### config.mk
export PLATFORM = ihp-sg13g2
export DESIGN_NAME = seq_nonrestoring_divider
export DESIGN_NICKNAME = d
export VERILOG_FILES = /design/src/rtl/seq_nonrestoring_divider.sv
export SDC_FILE = /design/constraint.sdc
export NUM_CORES = 1
export LEC_CHECK = 0
export ABC_CLOCK_PERIOD_IN_PS = 2800
export BUFFER_PORTS_ARGS = -buffer_cell sg13g2_buf_2
export CAP_MARGIN = 25
export CORE_MARGIN = 24
export CORE_UTILIZATION = 44
export DETAILED_ROUTE_END_ITERATION = 10
export PLACE_DENSITY = 0.61
export SLEW_MARGIN = 20
export SYNTH_ARGS = -nofsm -noshare
export SYNTH_HDL_FRONTEND = slang
export SYNTH_SLANG_ARGS = --single-unit
export TNS_END_PERCENT = 1
### constraint.sdc
create_clock -name clk -period 2.8 [get_ports clk]
set_clock_uncertainty 0.15 [all_clocks]
set_input_delay 0.56 -clock clk [delete_from_list [all_inputs] [get_ports clk]]
set_output_delay 0.56 -clock clk [all_outputs]
set_load 0.05 [all_outputs]
### src/rtl/seq_nonrestoring_divider.sv
// -----------------------------------------------------------------------------
// seq_nonrestoring_divider
//
// Iterative non-restoring integer divider. One quotient bit is produced per
// clock, followed by a single remainder-correction cycle, so the combinational
// depth is one WIDTH+1 bit add/subtract regardless of WIDTH.
//
// Optional feature macro: NRD_SIGNED_EN
//   undefined : unsigned division only, no is_signed port.
//   defined   : adds is_signed; two's complement operands are divided as
//               magnitudes and the results are sign-fixed in the CORRECT cycle
//               (truncating division, latency unchanged).
//
// Ports:
//   clk          clock, rising edge
//   rst          asynchronous active-high reset, clears all state
//   start        divide request, only honoured in IDLE
//   is_signed    (NRD_SIGNED_EN only) operands are two's complement
//   dividend     numerator, captured on an accepted start
//   divisor      denominator, captured on an accepted start
//   busy         high while iterating / correcting
//   done         one-cycle pulse, results valid
//   quotient     result, held until replaced
//   remainder    result, held until replaced
//   div_by_zero  set with done when the divisor was zero
// -----------------------------------------------------------------------------
module seq_nonrestoring_divider #(
  parameter int WIDTH = 16,
  parameter int CNT_W = $clog2(WIDTH + 1)
) (
  input  logic             clk,
  input  logic             rst,
  input  logic             start,
`ifdef NRD_SIGNED_EN
  input  logic             is_signed,
`endif
  input  logic [WIDTH-1:0] dividend,
  input  logic [WIDTH-1:0] divisor,
  output logic             busy,
  output logic             done,
  output logic [WIDTH-1:0] quotient,
  output logic [WIDTH-1:0] remainder,
  output logic             div_by_zero
);

  typedef enum logic [1:0] {
    IDLE    = 2'd0,
    RUN     = 2'd1,
    CORRECT = 2'd2,
    DONE    = 2'd3
  } state_t;

  state_t             state_q, state_d;
  logic [WIDTH:0]     p_q, p_d;        // signed partial remainder
  logic [WIDTH-1:0]   a_q, a_d;        // dividend shifting out / quotient in
  logic [WIDTH-1:0]   dvs_q, dvs_d;    // divisor magnitude
  logic [CNT_W-1:0]   cnt_q, cnt_d;
  logic               zero_q, zero_d;  // current operation is a divide-by-zero
  logic               neg_quo_q, neg_quo_d;
  logic               neg_rem_q, neg_rem_d;
  logic [WIDTH-1:0]   quo_q, quo_d;
  logic [WIDTH-1:0]   rem_q, rem_d;
  logic               dbz_q, dbz_d;
  logic               busy_q, busy_d;
  logic               done_q, done_d;

  logic               signed_s;
  logic               dividend_neg_s;
  logic               divisor_neg_s;
  logic [WIDTH-1:0]   dividend_mag_s;
  logic [WIDTH-1:0]   divisor_mag_s;
  logic [WIDTH:0]     dvs_ext_s;
  logic [WIDTH:0]     p_shift_s;
  logic [WIDTH:0]     p_next_s;
  logic [WIDTH-1:0]   rem_fix_s;

`ifdef NRD_SIGNED_EN
  assign signed_s = is_signed;
`else
  assign signed_s = 1'b0;
`endif

  assign dividend_neg_s = signed_s & dividend[WIDTH-1];
  assign divisor_neg_s  = signed_s & divisor[WIDTH-1];
  // Two's complement negation also maps the most-negative value onto its
  // unsigned magnitude, which is what the datapath needs.
  assign dividend_mag_s = dividend_neg_s ? (~dividend + {{(WIDTH-1){1'b0}}, 1'b1}) : dividend;
  assign divisor_mag_s  = divisor_neg_s  ? (~divisor  + {{(WIDTH-1){1'b0}}, 1'b1}) : divisor;

  assign dvs_ext_s = {1'b0, dvs_q};
  assign p_shift_s = {p_q[WIDTH-1:0], a_q[WIDTH-1]};
  assign p_next_s  = p_q[WIDTH] ? (p_shift_s + dvs_ext_s) : (p_shift_s - dvs_ext_s);
  // The final remainder always lies in [0, divisor), so the correction only
  // needs the low WIDTH bits.
  assign rem_fix_s = p_q[WIDTH] ? (p_q[WIDTH-1:0] + dvs_q) : p_q[WIDTH-1:0];

  // Next-state, datapath and registered-output decode.
  always_comb begin
    state_d   = state_q;
    p_d       = p_q;
    a_d       = a_q;
    dvs_d     = dvs_q;
    cnt_d     = cnt_q;
    zero_d    = zero_q;
    neg_quo_d = neg_quo_q;
    neg_rem_d = neg_rem_q;
    quo_d     = quo_q;
    rem_d     = rem_q;
    dbz_d     = dbz_q;

    case (state_q)
      IDLE: begin
        if (start) begin
          p_d       = '0;
          cnt_d     = CNT_W'(WIDTH);
          dbz_d     = 1'b0;
          neg_quo_d = dividend_neg_s ^ divisor_neg_s;
          neg_rem_d = dividend_neg_s;
          dvs_d     = divisor_mag_s;
          if (divisor == '0) begin
            // Keep the raw dividend: it is returned unchanged as the remainder.
            // The zero case still passes through CORRECT so that done arrives
            // one cycle after the accepting edge.
            zero_d  = 1'b1;
            a_d     = dividend;
            state_d = CORRECT;
          end else begin
            zero_d  = 1'b0;
            a_d     = dividend_mag_s;
            state_d = RUN;
          end
        end else begin
          state_d = IDLE;
        end
      end

      RUN: begin
        p_d   = p_next_s;
        a_d   = {a_q[WIDTH-2:0], ~p_next_s[WIDTH]};
        cnt_d = cnt_q - CNT_W'(1);
        if (cnt_q == CNT_W'(1)) begin
          state_d = CORRECT;
        end else begin
          state_d = RUN;
        end
      end

      CORRECT: begin
        if (zero_q) begin
          quo_d = '1;
          rem_d = a_q;
          dbz_d = 1'b1;
        end else begin
          p_d   = {1'b0, rem_fix_s};
          quo_d = neg_quo_q ? (~a_q + {{(WIDTH-1){1'b0}}, 1'b1}) : a_q;
          rem_d = neg_rem_q ? (~rem_fix_s + {{(WIDTH-1){1'b0}}, 1'b1}) : rem_fix_s;
          dbz_d = 1'b0;
        end
        state_d = DONE;
      end

      DONE: begin
        state_d = IDLE;
      end

      default: begin
        state_d = IDLE;
      end
    endcase

    busy_d = (state_d == RUN) || (state_d == CORRECT);
    done_d = (state_d == DONE);
  end

  // State, datapath and output registers.
  always_ff @(posedge clk or posedge rst) begin
    if (rst) begin
      state_q   <= IDLE;
      p_q       <= '0;
      a_q       <= '0;
      dvs_q     <= '0;
      cnt_q     <= '0;
      zero_q    <= 1'b0;
      neg_quo_q <= 1'b0;
      neg_rem_q <= 1'b0;
      quo_q     <= '0;
      rem_q     <= '0;
      dbz_q     <= 1'b0;
      busy_q    <= 1'b0;
      done_q    <= 1'b0;
    end else begin
      state_q   <= state_d;
      p_q       <= p_d;
      a_q       <= a_d;
      dvs_q     <= dvs_d;
      cnt_q     <= cnt_d;
      zero_q    <= zero_d;
      neg_quo_q <= neg_quo_d;
      neg_rem_q <= neg_rem_d;
      quo_q     <= quo_d;
      rem_q     <= rem_d;
      dbz_q     <= dbz_d;
      busy_q    <= busy_d;
      done_q    <= done_d;
    end
  end

  assign busy        = busy_q;
  assign done        = done_q;
  assign quotient    = quo_q;
  assign remainder   = rem_q;
  assign div_by_zero = dbz_q;

endmodule

==> results of run 1 <==
## worst min-delay path, delay by kind of cell, from the launching register on
| family | cells | cell delay, ns |
|---|---|---|
| flops | 1 | 0.18 |
| simple gates | 1 | 0.04 |
| compound gates | 1 | 0.04 |
## cell families after synthesis
| group | after synthesis | share of synthesized area |
|---|---|---|
| xor gates and xnor gates | 61 | 0.0744 |
| buffers and inverters | 126 | 0.0922 |
| AOI/OAI and AO/OA | 212 | 0.176 |
| DFF | 92 | 0.379 |
| and+or+nand+nor | 314 | 0.236 |
| muxes | 28 | 0.0428 |
## registers in the layout (all words and copies together), names as in the netlist
register	count
busy	1
cnt_q	5
done	1
a_q	16
state_q	2
zero_q	1
p_q	17
div_by_zero	1
quotient	16
remainder	16
dvs_q	16
## Yosys cell counts
cell type	instances	area share
nor2_1	62	0.038
and3_1	8	0.0085
a21oi_1	87	0.066
nor2b_1	11	0.0084
nand3_1	22	0.017
buf_1	48	0.029
or4_2	1	0.0014
buf_8	8	0.016
a21o_1	6	0.0064
or2_1	7	0.0053
and2_1	32	0.024
nand2_1	76	0.046
or3_2	1	0.0012
a22oi_1	15	0.014
mux2_2	1	0.0017
inv_2	1	0.00061
nand4_1	11	0.010
a221oi_1	20	0.024
o21ai_1	82	0.063
nand2_2	2	0.0018
or3_1	11	0.012
nor3_2	1	0.0014
xor2_1	12	0.015
nand2b_1	13	0.0099
dfrbpq_1	92	0.38
nand3b_1	9	0.0096
a21oi_2	2	0.0024
inv_1	48	0.022
xnor2_1	49	0.060
nand2b_2	1	0.0012
nor3_1	32	0.024
nor2_2	1	0.00091
buf_16	1	0.0038
or4_1	1	0.0012
nor4_2	3	0.0055
nor4_1	9	0.0082
mux2_1	27	0.041
buf_4	12	0.015
buf_2	8	0.0061
## through the flow
step	setup slack, ns	cell area (um^2)	total power [uW]	hold slack (ns)
floorplan	0.294	11900	6530	0.120
global placement	0.396	12300	7210	0.124
detailed placement	0.363	12300	7280	0.127
CTS	0.335	13100	8590	0.135
global route	0.0780	13100	9200	0.153
finish	0.304	13100	8570	0.133
## path summary, 6_finish.rpt
check,start,endpoint,cells past startpoint
min in group asynchronous,rst,cnt_q[2]$_DFFE_PP0P_,2
hold / removal,remainder[10]$_DFFE_PP0P_,remainder[10]$_DFFE_PP0P_,2
setup reg to reg,dvs_q[2]$_DFFE_PP0P_,p_q[16]$_DFFE_PP0P_,12
setup / recovery,dvs_q[2]$_DFFE_PP0P_,p_q[16]$_DFFE_PP0P_,12
hold reg to reg,remainder[10]$_DFFE_PP0P_,remainder[10]$_DFFE_PP0P_,2
max in group asynchronous,rst,dvs_q[13]$_DFFE_PP0P_,4
## per-layer routing
| layer | part of all wire | track usage | up-vias |
|---|---|---|---|
| Metal1 | - | - | 3112 |
| Metal2 | 0.56 | 0.200 | 2798 |
| Metal3 | 0.41 | 0.116 | 128 |
| Metal4 | 0.027 | 0.0000972 | 2 |
| Metal5 | 0.0013 | 0 | - |
## power breakdown
| part | internal, uW | total [uW] | switching, uW |
|---|---|---|---|
| Sequential | 2640 | 3060 | 415 |
| Clock | 859 | 1270 | 412 |
| Combinational | 1770 | 4240 | 2470 |
| Total | 5270 | 8570 | 3300 |
## cells in the final DEF (no fill, tap or decap), drive strengths merged, types with 14 or more instances in the layout
master,netlist,layout
nand2b,14,14
nand2,78,78
nor3,33,33
mux2,28,28
a21oi,89,89
nor2,63,63
a221oi,20,20
a22oi,15,15
nand3,22,22
xnor2,49,49
o21ai,82,82
buf,77,168
and2,32,32
inv,49,53
dfrbpq,92,92
## cell type report
cell class              count  area, um^2
clock inverters             4        21.8
repair buffers            151        1230
fillers                  1570       13000
flip-flops and latches     92        4510
inverters                  49         269
multi-input cells         615        6300
clock buffers              17         749
==> results.toml, run 1 <==
[run_status]
failed_checks = "max-fanout violations"
status = "complete, but fails checks"

[critical_path]
path_class = "flip-flop to flip-flop"
start_kind = "flip-flop"
critical_path.slowest_cell = "nand4_1"
crit_fanout = 7
r2r_slack_ns = 0.30
crit_arrival_ns = 2.52
path_delay_family = "simple AND/OR/NAND/NOR gates"
cpPeakStageDelay_ns = 0.28
required_ns = 2.83
end_kind = "flip-flop"
cp_num_buf_inv = 1
cp_cell_sequence = "nor4_2, buf_1, and3_1, or3_1, a21oi_1, a221oi_1, nor2b_1, or4_1, nand4_1, a21o_1, a21oi_1, or3_1"

[global_routing]
overflow = 0
grt_pass1_vias = 6101
grt_max_degree = 17
grt_use_total = 0.0768
antenna_found_initial = 0
grt_pass1_wl_um = 40900

[place]
dp_hpwl_um = 20600
io_buffer_count = 69
gp_congestion = 0.506
placed_cells_incl_taps = 907

[cells_and_area]
drive_gt1_frac = 0.111
n_antenna_cell = 0
nNetsFinal = 961
area_growth_pct = 9.82
fin_util = 0.502
fin_cells = 928

[drt]
drt-metal2-wl_um = 14300
first_iter_violations = 349
viasPerCell = 6.51
drtPass1Iterations = 4
wl_um = 25400
dr_wl_metal3_um = 10400
wl_per_cell_um = 27.3
drc = 0
metal4WireLength_um = 686
ant_nets = 0
vias = 6040

[synth]
yosysWarnings = 1
synth_cells = 833
synth.distinct_cells = 39
ys_ff_latch = 92
syn-num-nets = 868
synth.avg_cell_area_um2 = 14.3
synth_seq_area_share = 0.379
synth_area_mm2 = 0.0119

[clocking]
clkTransAtPathRegs_ns = 0.03
postCtsHoldBufs = 0
clock_sinks = 92
cts_buffer_depth = 2
cts_htree_levels = 4
cts_tree = "built"
cts-root-buf = "buf_8"
post_cts_resized = 0
post_cts.repair.setup_buffers = 0
clock_latency_ns = 0.30
numCtsBuffers = 17

[floorplan]
dieArea_mm2 = 0.0451
die_y_um = 212
initial_core_util = 0.457
rows = 42
tapCellCount = 0
die_w_um = 212
ios = 70
fp.coreArea_mm2 = 0.0261

[timing]
finalSetupViolations = 0
worst_pin_slew_ns = 0.466
maxSlewHeadroom = 0.814
fmax_ghz = 0.401
finalSetupTns_ns = 0
fin_crit_sh = 0.891
slew_viol_final = 0
final_hold_viol_count = 0
rsz0062_at_grt = "false"
drv_fanout = 1
period_needed_ns = 2.50

[power]
power.ir.vdd_worst_mv = 12.7
p_per_area_mw_per_mm2 = 656
p_leak_uw = 0.875

[flow_run]
maxCapViolations = 0

[hold_path]
hp-class = "flip-flop to flip-flop"
Note: power is estimated with default switching activity, not from simulation.
==> inputs of run 2 (changes only) <==
--- a/config.mk
+++ b/config.mk
@@ -8,7 +8,7 @@
 export ABC_CLOCK_PERIOD_IN_PS = 2800
 export BUFFER_PORTS_ARGS = -buffer_cell sg13g2_buf_2
 export CAP_MARGIN = 25
-export CORE_MARGIN = 24
+export CORE_MARGIN = 20
 export CORE_UTILIZATION = 44
 export DETAILED_ROUTE_END_ITERATION = 10
 export PLACE_DENSITY = 0.61
==> constraint.sdc (replaced) <==
create_clock -name clk -period 2.8 [get_ports clk]
set_clock_uncertainty 0.15 [all_clocks]
set_input_delay 0.28 -clock clk [delete_from_list [all_inputs] [get_ports clk]]
set_output_delay 0.28 -clock clk [all_outputs]
set_load 0.05 [all_outputs]
==> results.toml, run 2 (synthesized netlist as in run 1, its figures left out) <==
[floorplan]
die_y_um = 204
tapCellCount = 0
dieArea_mm2 = 0.0418
fp.coreArea_mm2 = 0.0261
rows = 42
initial_core_util = 0.457
ios = 70
die_w_um = 204

[critical_path]
cp_num_buf_inv = 1
cp_cell_sequence = "nor4_2, buf_1, and3_1, or3_1, a21oi_1, a221oi_1, nor2b_1, or4_1, nand4_1, a21o_1, a21oi_1, or3_1"
start_kind = "flip-flop"
critPathLaunch = "dvs_q[1]$_DFFE_PP0P_"
reg2regPathDepth = 12
path_class = "flip-flop to flip-flop"
crit_fanout = 7
required_ns = 2.83
cpPeakStageDelay_ns = 0.25
end_kind = "flip-flop"
path_delay_family = "simple AND/OR/NAND/NOR gates"
crit_arrival_ns = 2.50
rr_startpoint = "dvs_q[1]$_DFFE_PP0P_"
critical_path.slowest_cell = "nor4_2"
r2r_slack_ns = 0.33
regToRegEndpoint = "p_q[16]$_DFFE_PP0P_"

[global_routing]
grt_pass1_vias = 5940
grt_pass1_wl_um = 39300
grt_use_total = 0.0797
grt_max_degree = 17
antenna_found_initial = 0
overflow = 0

[place]
placed_cells_incl_taps = 905
gp_congestion = 0.504
dp_hpwl_um = 20000
postPlaceCellArea_mm2 = 0.0123
io_buffer_count = 69

[power]
p_int_uw = 5270
p_sw_uw = 3320
p_per_area_mw_per_mm2 = 658
power.ir.vdd_worst_mv = 9.10
swShare = 0.387
power_frac_seq = 0.355
p_leak_uw = 0.879
combPwrFrac = 0.495
p_clk_frac = 0.149

[drt]
first_iter_violations = 388
drtPass1Iterations = 5
vias = 6011
metal4WireLength_um = 932
ant_nets = 0
wl_per_cell_um = 26.9
drc = 0
wl_um = 24900
dr_wl_metal3_um = 10200
viasPerCell = 6.49
drt-metal2-wl_um = 13700

[cells_and_area]
area_growth_pct = 9.66
multi_input_area_mm2 = 0.00630
regMostFlops = "p_q"
fin_cells = 926
layout_common_cells = "dfrbpq_1, a21oi_1, o21ai_1"
final.fill_count = 1545
largest_reg_flops = 17
nNetsFinal = 959
final_area_mm2 = 0.0131
drive_gt1_frac = 0.109
layout_commonest_cell = "dfrbpq_1"
n_antenna_cell = 0
regArea_mm2 = 0.00451

[clocking]
clock_latency_ns = 0.30
clkTransAtPathRegs_ns = 0.03
post_cts_resized = 0
clock_sinks = 92
numCtsBuffers = 17
cts_htree_levels = 4
cts-root-buf = "buf_8"
cts_tree = "built"
post_cts.repair.setup_buffers = 0
cts_buffer_depth = 2
postCtsHoldBufs = 0

[timing]
final_hold_viol_count = 0
worst_pin_slew_ns = 0.399
rsz0062_at_grt = "false"
fmax_ghz = 0.405
drv_fanout = 1
slew_viol_final = 0
finalSetupTns_ns = 0
finalSetupViolations = 0
fin_crit_sh = 0.882
period_needed_ns = 2.47
maxSlewHeadroom = 0.841

[run_status]
status = "complete, but fails checks"
failed_checks = "max-fanout violations"

[hold_path]
worstHoldStart = "dividend[3]"
hold_path_depth = 3
hp-class = "input pin to flip-flop"
min_to = "a_q[3]$_DFFE_PP0P_"

[flow_run]
maxCapViolations = 0
[run 2: area by class of cell]
| class | count | share of cell area |
|---|---|---|
| multi-input combinational | 615 | 0.482 |
| inverter | 49 | 0.0206 |
| timing repair buffer | 149 | 0.0926 |
| clock inverter | 4 | 0.00167 |
| clock buffer | 17 | 0.0574 |
| sequential | 92 | 0.345 |
[run 2: layer usage]
metal,GRT usage,part of all wire
Metal4,0.000845,0.037
Metal3,0.118,0.41
Metal5,0,0.0022
Metal2,0.211,0.55
[run 2: power by group through the flow]
stage / Clock, uW / Combinational (uW) / Sequential [uW]
after CTS: 1310 / 4240 / 3060
final: 1280 / 4250 / 3050
after global routing: 1360 / 4690 / 3120
after global placement: 0 / 4140 / 3060
after detailed placement: 0 / 4220 / 3070
after floorplan: 0 / 3420 / 3110
[run 2: worst register-to-register path, stage delays in order, from the launching register on]
cell      delay [ns]
dfrbpq_1        0.22
nor4_2          0.25
buf_1           0.19
and3_1          0.22
or3_1           0.12
a21oi_1         0.07
a221oi_1        0.15
nor2b_1         0.18
or4_1           0.12
nand4_1         0.24
a21o_1          0.19
a21oi_1         0.12
or3_1           0.12
[run 2: worst max path at each step]
stage                               end  slack (ns)  cells past startpoint
floorplan            a_q[0]$_DFFE_PP0P_        0.57                      1
global placement    p_q[16]$_DFFE_PP0P_        0.39                     12
detailed placement  p_q[16]$_DFFE_PP0P_        0.33                     12
CTS                 p_q[16]$_DFFE_PP0P_        0.31                     12
global route        p_q[16]$_DFFE_PP0P_        0.09                     12
finish              p_q[16]$_DFFE_PP0P_        0.33                     12
[run 2: through the flow]
step / setup WS [ns] / util / hold slack, ns / power [uW]
2_1_floorplan: 0.574 / - / 0.120 / 6530
3_3_place_gp: 0.394 / 0.471 / 0.122 / 7200
3_5_place_dp: 0.332 / 0.471 / 0.128 / 7290
4_1_cts: 0.312 / 0.501 / 0.0108 / 8600
5_1_grt: 0.0860 / 0.501 / 0.00183 / 9160
6_report: 0.330 / 0.501 / 0.0346 / 8590
==> inputs of run 3 (changes only) <==
==> constraint.sdc (replaced) <==
create_clock -name clk -period 2.8 [get_ports clk]
set_clock_uncertainty 0.15 [all_clocks]
set_input_delay 0.14 -clock clk [delete_from_list [all_inputs] [get_ports clk]]
set_output_delay 0.14 -clock clk [all_outputs]
set_load 0.05 [all_outputs]
==> results.toml, run 3 (synthesized netlist as in run 1, its figures left out) <==
[cells_and_area]
area_growth_pct = 14.3
final_area_mm2 = 0.0136
layout_common_cells = "dfrbpq_1, a21oi_1, o21ai_1"
nNetsFinal = 992
regMostFlops = "p_q"
n_antenna_cell = 0
layout_commonest_cell = "dfrbpq_1"
largest_reg_flops = 17
drive_gt1_frac = 0.104

[critical_path]
rr_startpoint = "dvs_q[2]$_DFFE_PP0P_"
critPathLaunch = "dvs_q[2]$_DFFE_PP0P_"
end_kind = "flip-flop"
crit_fanout = 7
setup.worst_path.end = "p_q[16]$_DFFE_PP0P_"
path_class = "flip-flop to flip-flop"
start_kind = "flip-flop"
r2r_slack_ns = 0.29
regToRegEndpoint = "p_q[16]$_DFFE_PP0P_"
reg2regPathDepth = 12
crit_arrival_ns = 2.55
required_ns = 2.84

[hold_path]
hp-class = "flip-flop to flip-flop"
worstHoldStart = "remainder[2]$_DFFE_PP0P_"

[place]
io_buffer_count = 69
postPlaceCellArea_mm2 = 0.0123
gp_congestion = 0.498
dp_hpwl_um = 20100

[flow_run]
maxCapViolations = 0

[clocking]
cts_tree = "built"
post_cts.repair.setup_buffers = 0
clock_latency_ns = 0.30
cts-root-buf = "buf_8"
numCtsBuffers = 17
cts_htree_levels = 4
cts_buffer_depth = 2
clkTransAtPathRegs_ns = 0.03
clock_sinks = 92

[timing]
finalSetupTns_ns = 0
hold_ws_ns = 0.135
final_hold_viol_count = 0
slew_viol_final = 0
period_needed_ns = 2.51
finalSetupViolations = 0
fmax_ghz = 0.398
worst_pin_slew_ns = 0.427
fin_crit_sh = 0.897
rsz0062_at_grt = "false"
maxSlewHeadroom = 0.830
drv_fanout = 1

[global_routing]
antenna_found_initial = 0
overflow = 0
grt_pass1_vias = 6266
grt_pass1_wl_um = 40300
grt_use_total = 0.0816
grt_max_degree = 17

[run_status]
failed_checks = "max-fanout violations"
status = "complete, but fails checks"

[drt]
wl_per_cell_um = 26.2
vias = 6182
first_iter_violations = 358
ant_nets = 0
viasPerCell = 6.45
drtPass1Iterations = 4
drc = 0
wl_um = 25200

[power]
power.ir.vdd_worst_mv = 9.04
p_leak_uw = 0.859
swShare = 0.385
combPwrFrac = 0.497
p_int_uw = 5290
power_frac_seq = 0.355
p_sw_uw = 3310
p_per_area_mw_per_mm2 = 632
p_clk_frac = 0.148

[floorplan]
dieArea_mm2 = 0.0418
ios = 70
die_y_um = 204
rows = 42
initial_core_util = 0.457
die_w_um = 204
tapCellCount = 0
fp.coreArea_mm2 = 0.0261
-- run 3: cell count changes in the layout (fill, tap and decap cells not counted), sizes merged --
cell	change
buf	-1
dlygate4sd3	+34
-- run 3: through the flow --
step	setup WS, ns	power (uW)	cells	util
final	0.289	8600	959	0.522
after global routing	0.119	9190	959	0.522
after CTS	0.312	8610	959	0.522
after detailed placement	0.328	7290	904	0.471
after global placement	0.391	7190	904	0.471
after floorplan	0.714	6530	833	-
-- run 3: critical path, cell delays in order, from the launching register on --
cell	delay (ns)
dfrbpq_1	0.22
nor4_2	0.28
buf_1	0.20
and3_1	0.22
or3_1	0.12
a21oi_1	0.07
a221oi_1	0.15
nor2b_1	0.18
or4_1	0.12
nand4_1	0.25
a21o_1	0.19
and3_1	0.10
or3_1	0.15
-- run 3: timing repair --
item / in CTS / in global routing
hold endpoints to repair: 36 / 0
gates resized for setup: 0 / 0
hold buffers: 34 / 0
-- run 3: final cells by class --
class | count | area, um^2
clock inverter | 4 | 21.8
sequential | 92 | 4510
timing repair buffer | 182 | 1750
multi-input combinational | 615 | 6300
inverter | 49 | 269
clock buffer | 17 | 749
fill | 1504 | 12500
-- run 3: routing by layer --
layer / GRT usage / share of wire / wire, um / vias to the layer above
Metal1: - / - / - / 3172
Metal2: 0.213 / 0.55 / 13800 / 2868
Metal3: 0.123 / 0.42 / 10500 / 140
Metal4: 0.000528 / 0.034 / 861 / 2
Metal5: 0 / 0.00048 / 12 / -
-- run 3: how the worst min path moves through the flow --
stage                                    end  slack [ns]  cells past startpoint
floorplan               cnt_q[3]$_DFFE_PP0P_        0.12                      1
global placement    remainder[4]$_DFFE_PP0P_        0.12                      2
detailed placement  remainder[2]$_DFFE_PP0P_        0.13                      2
CTS                 remainder[2]$_DFFE_PP0P_        0.14                      2
global route         quotient[8]$_DFFE_PP0P_        0.15                      2
finish              remainder[2]$_DFFE_PP0P_        0.13                      2
-- run 3: power by group through the flow --
stage                     Clock (uW)  Combinational [uW]  Sequential, uW
after global placement             0                4130            3060
after CTS                       1290                4260            3060
after floorplan                    0                3420            3110
final                           1270                4270            3050
after detailed placement           0                4210            3070
after global routing            1340                4720            3120
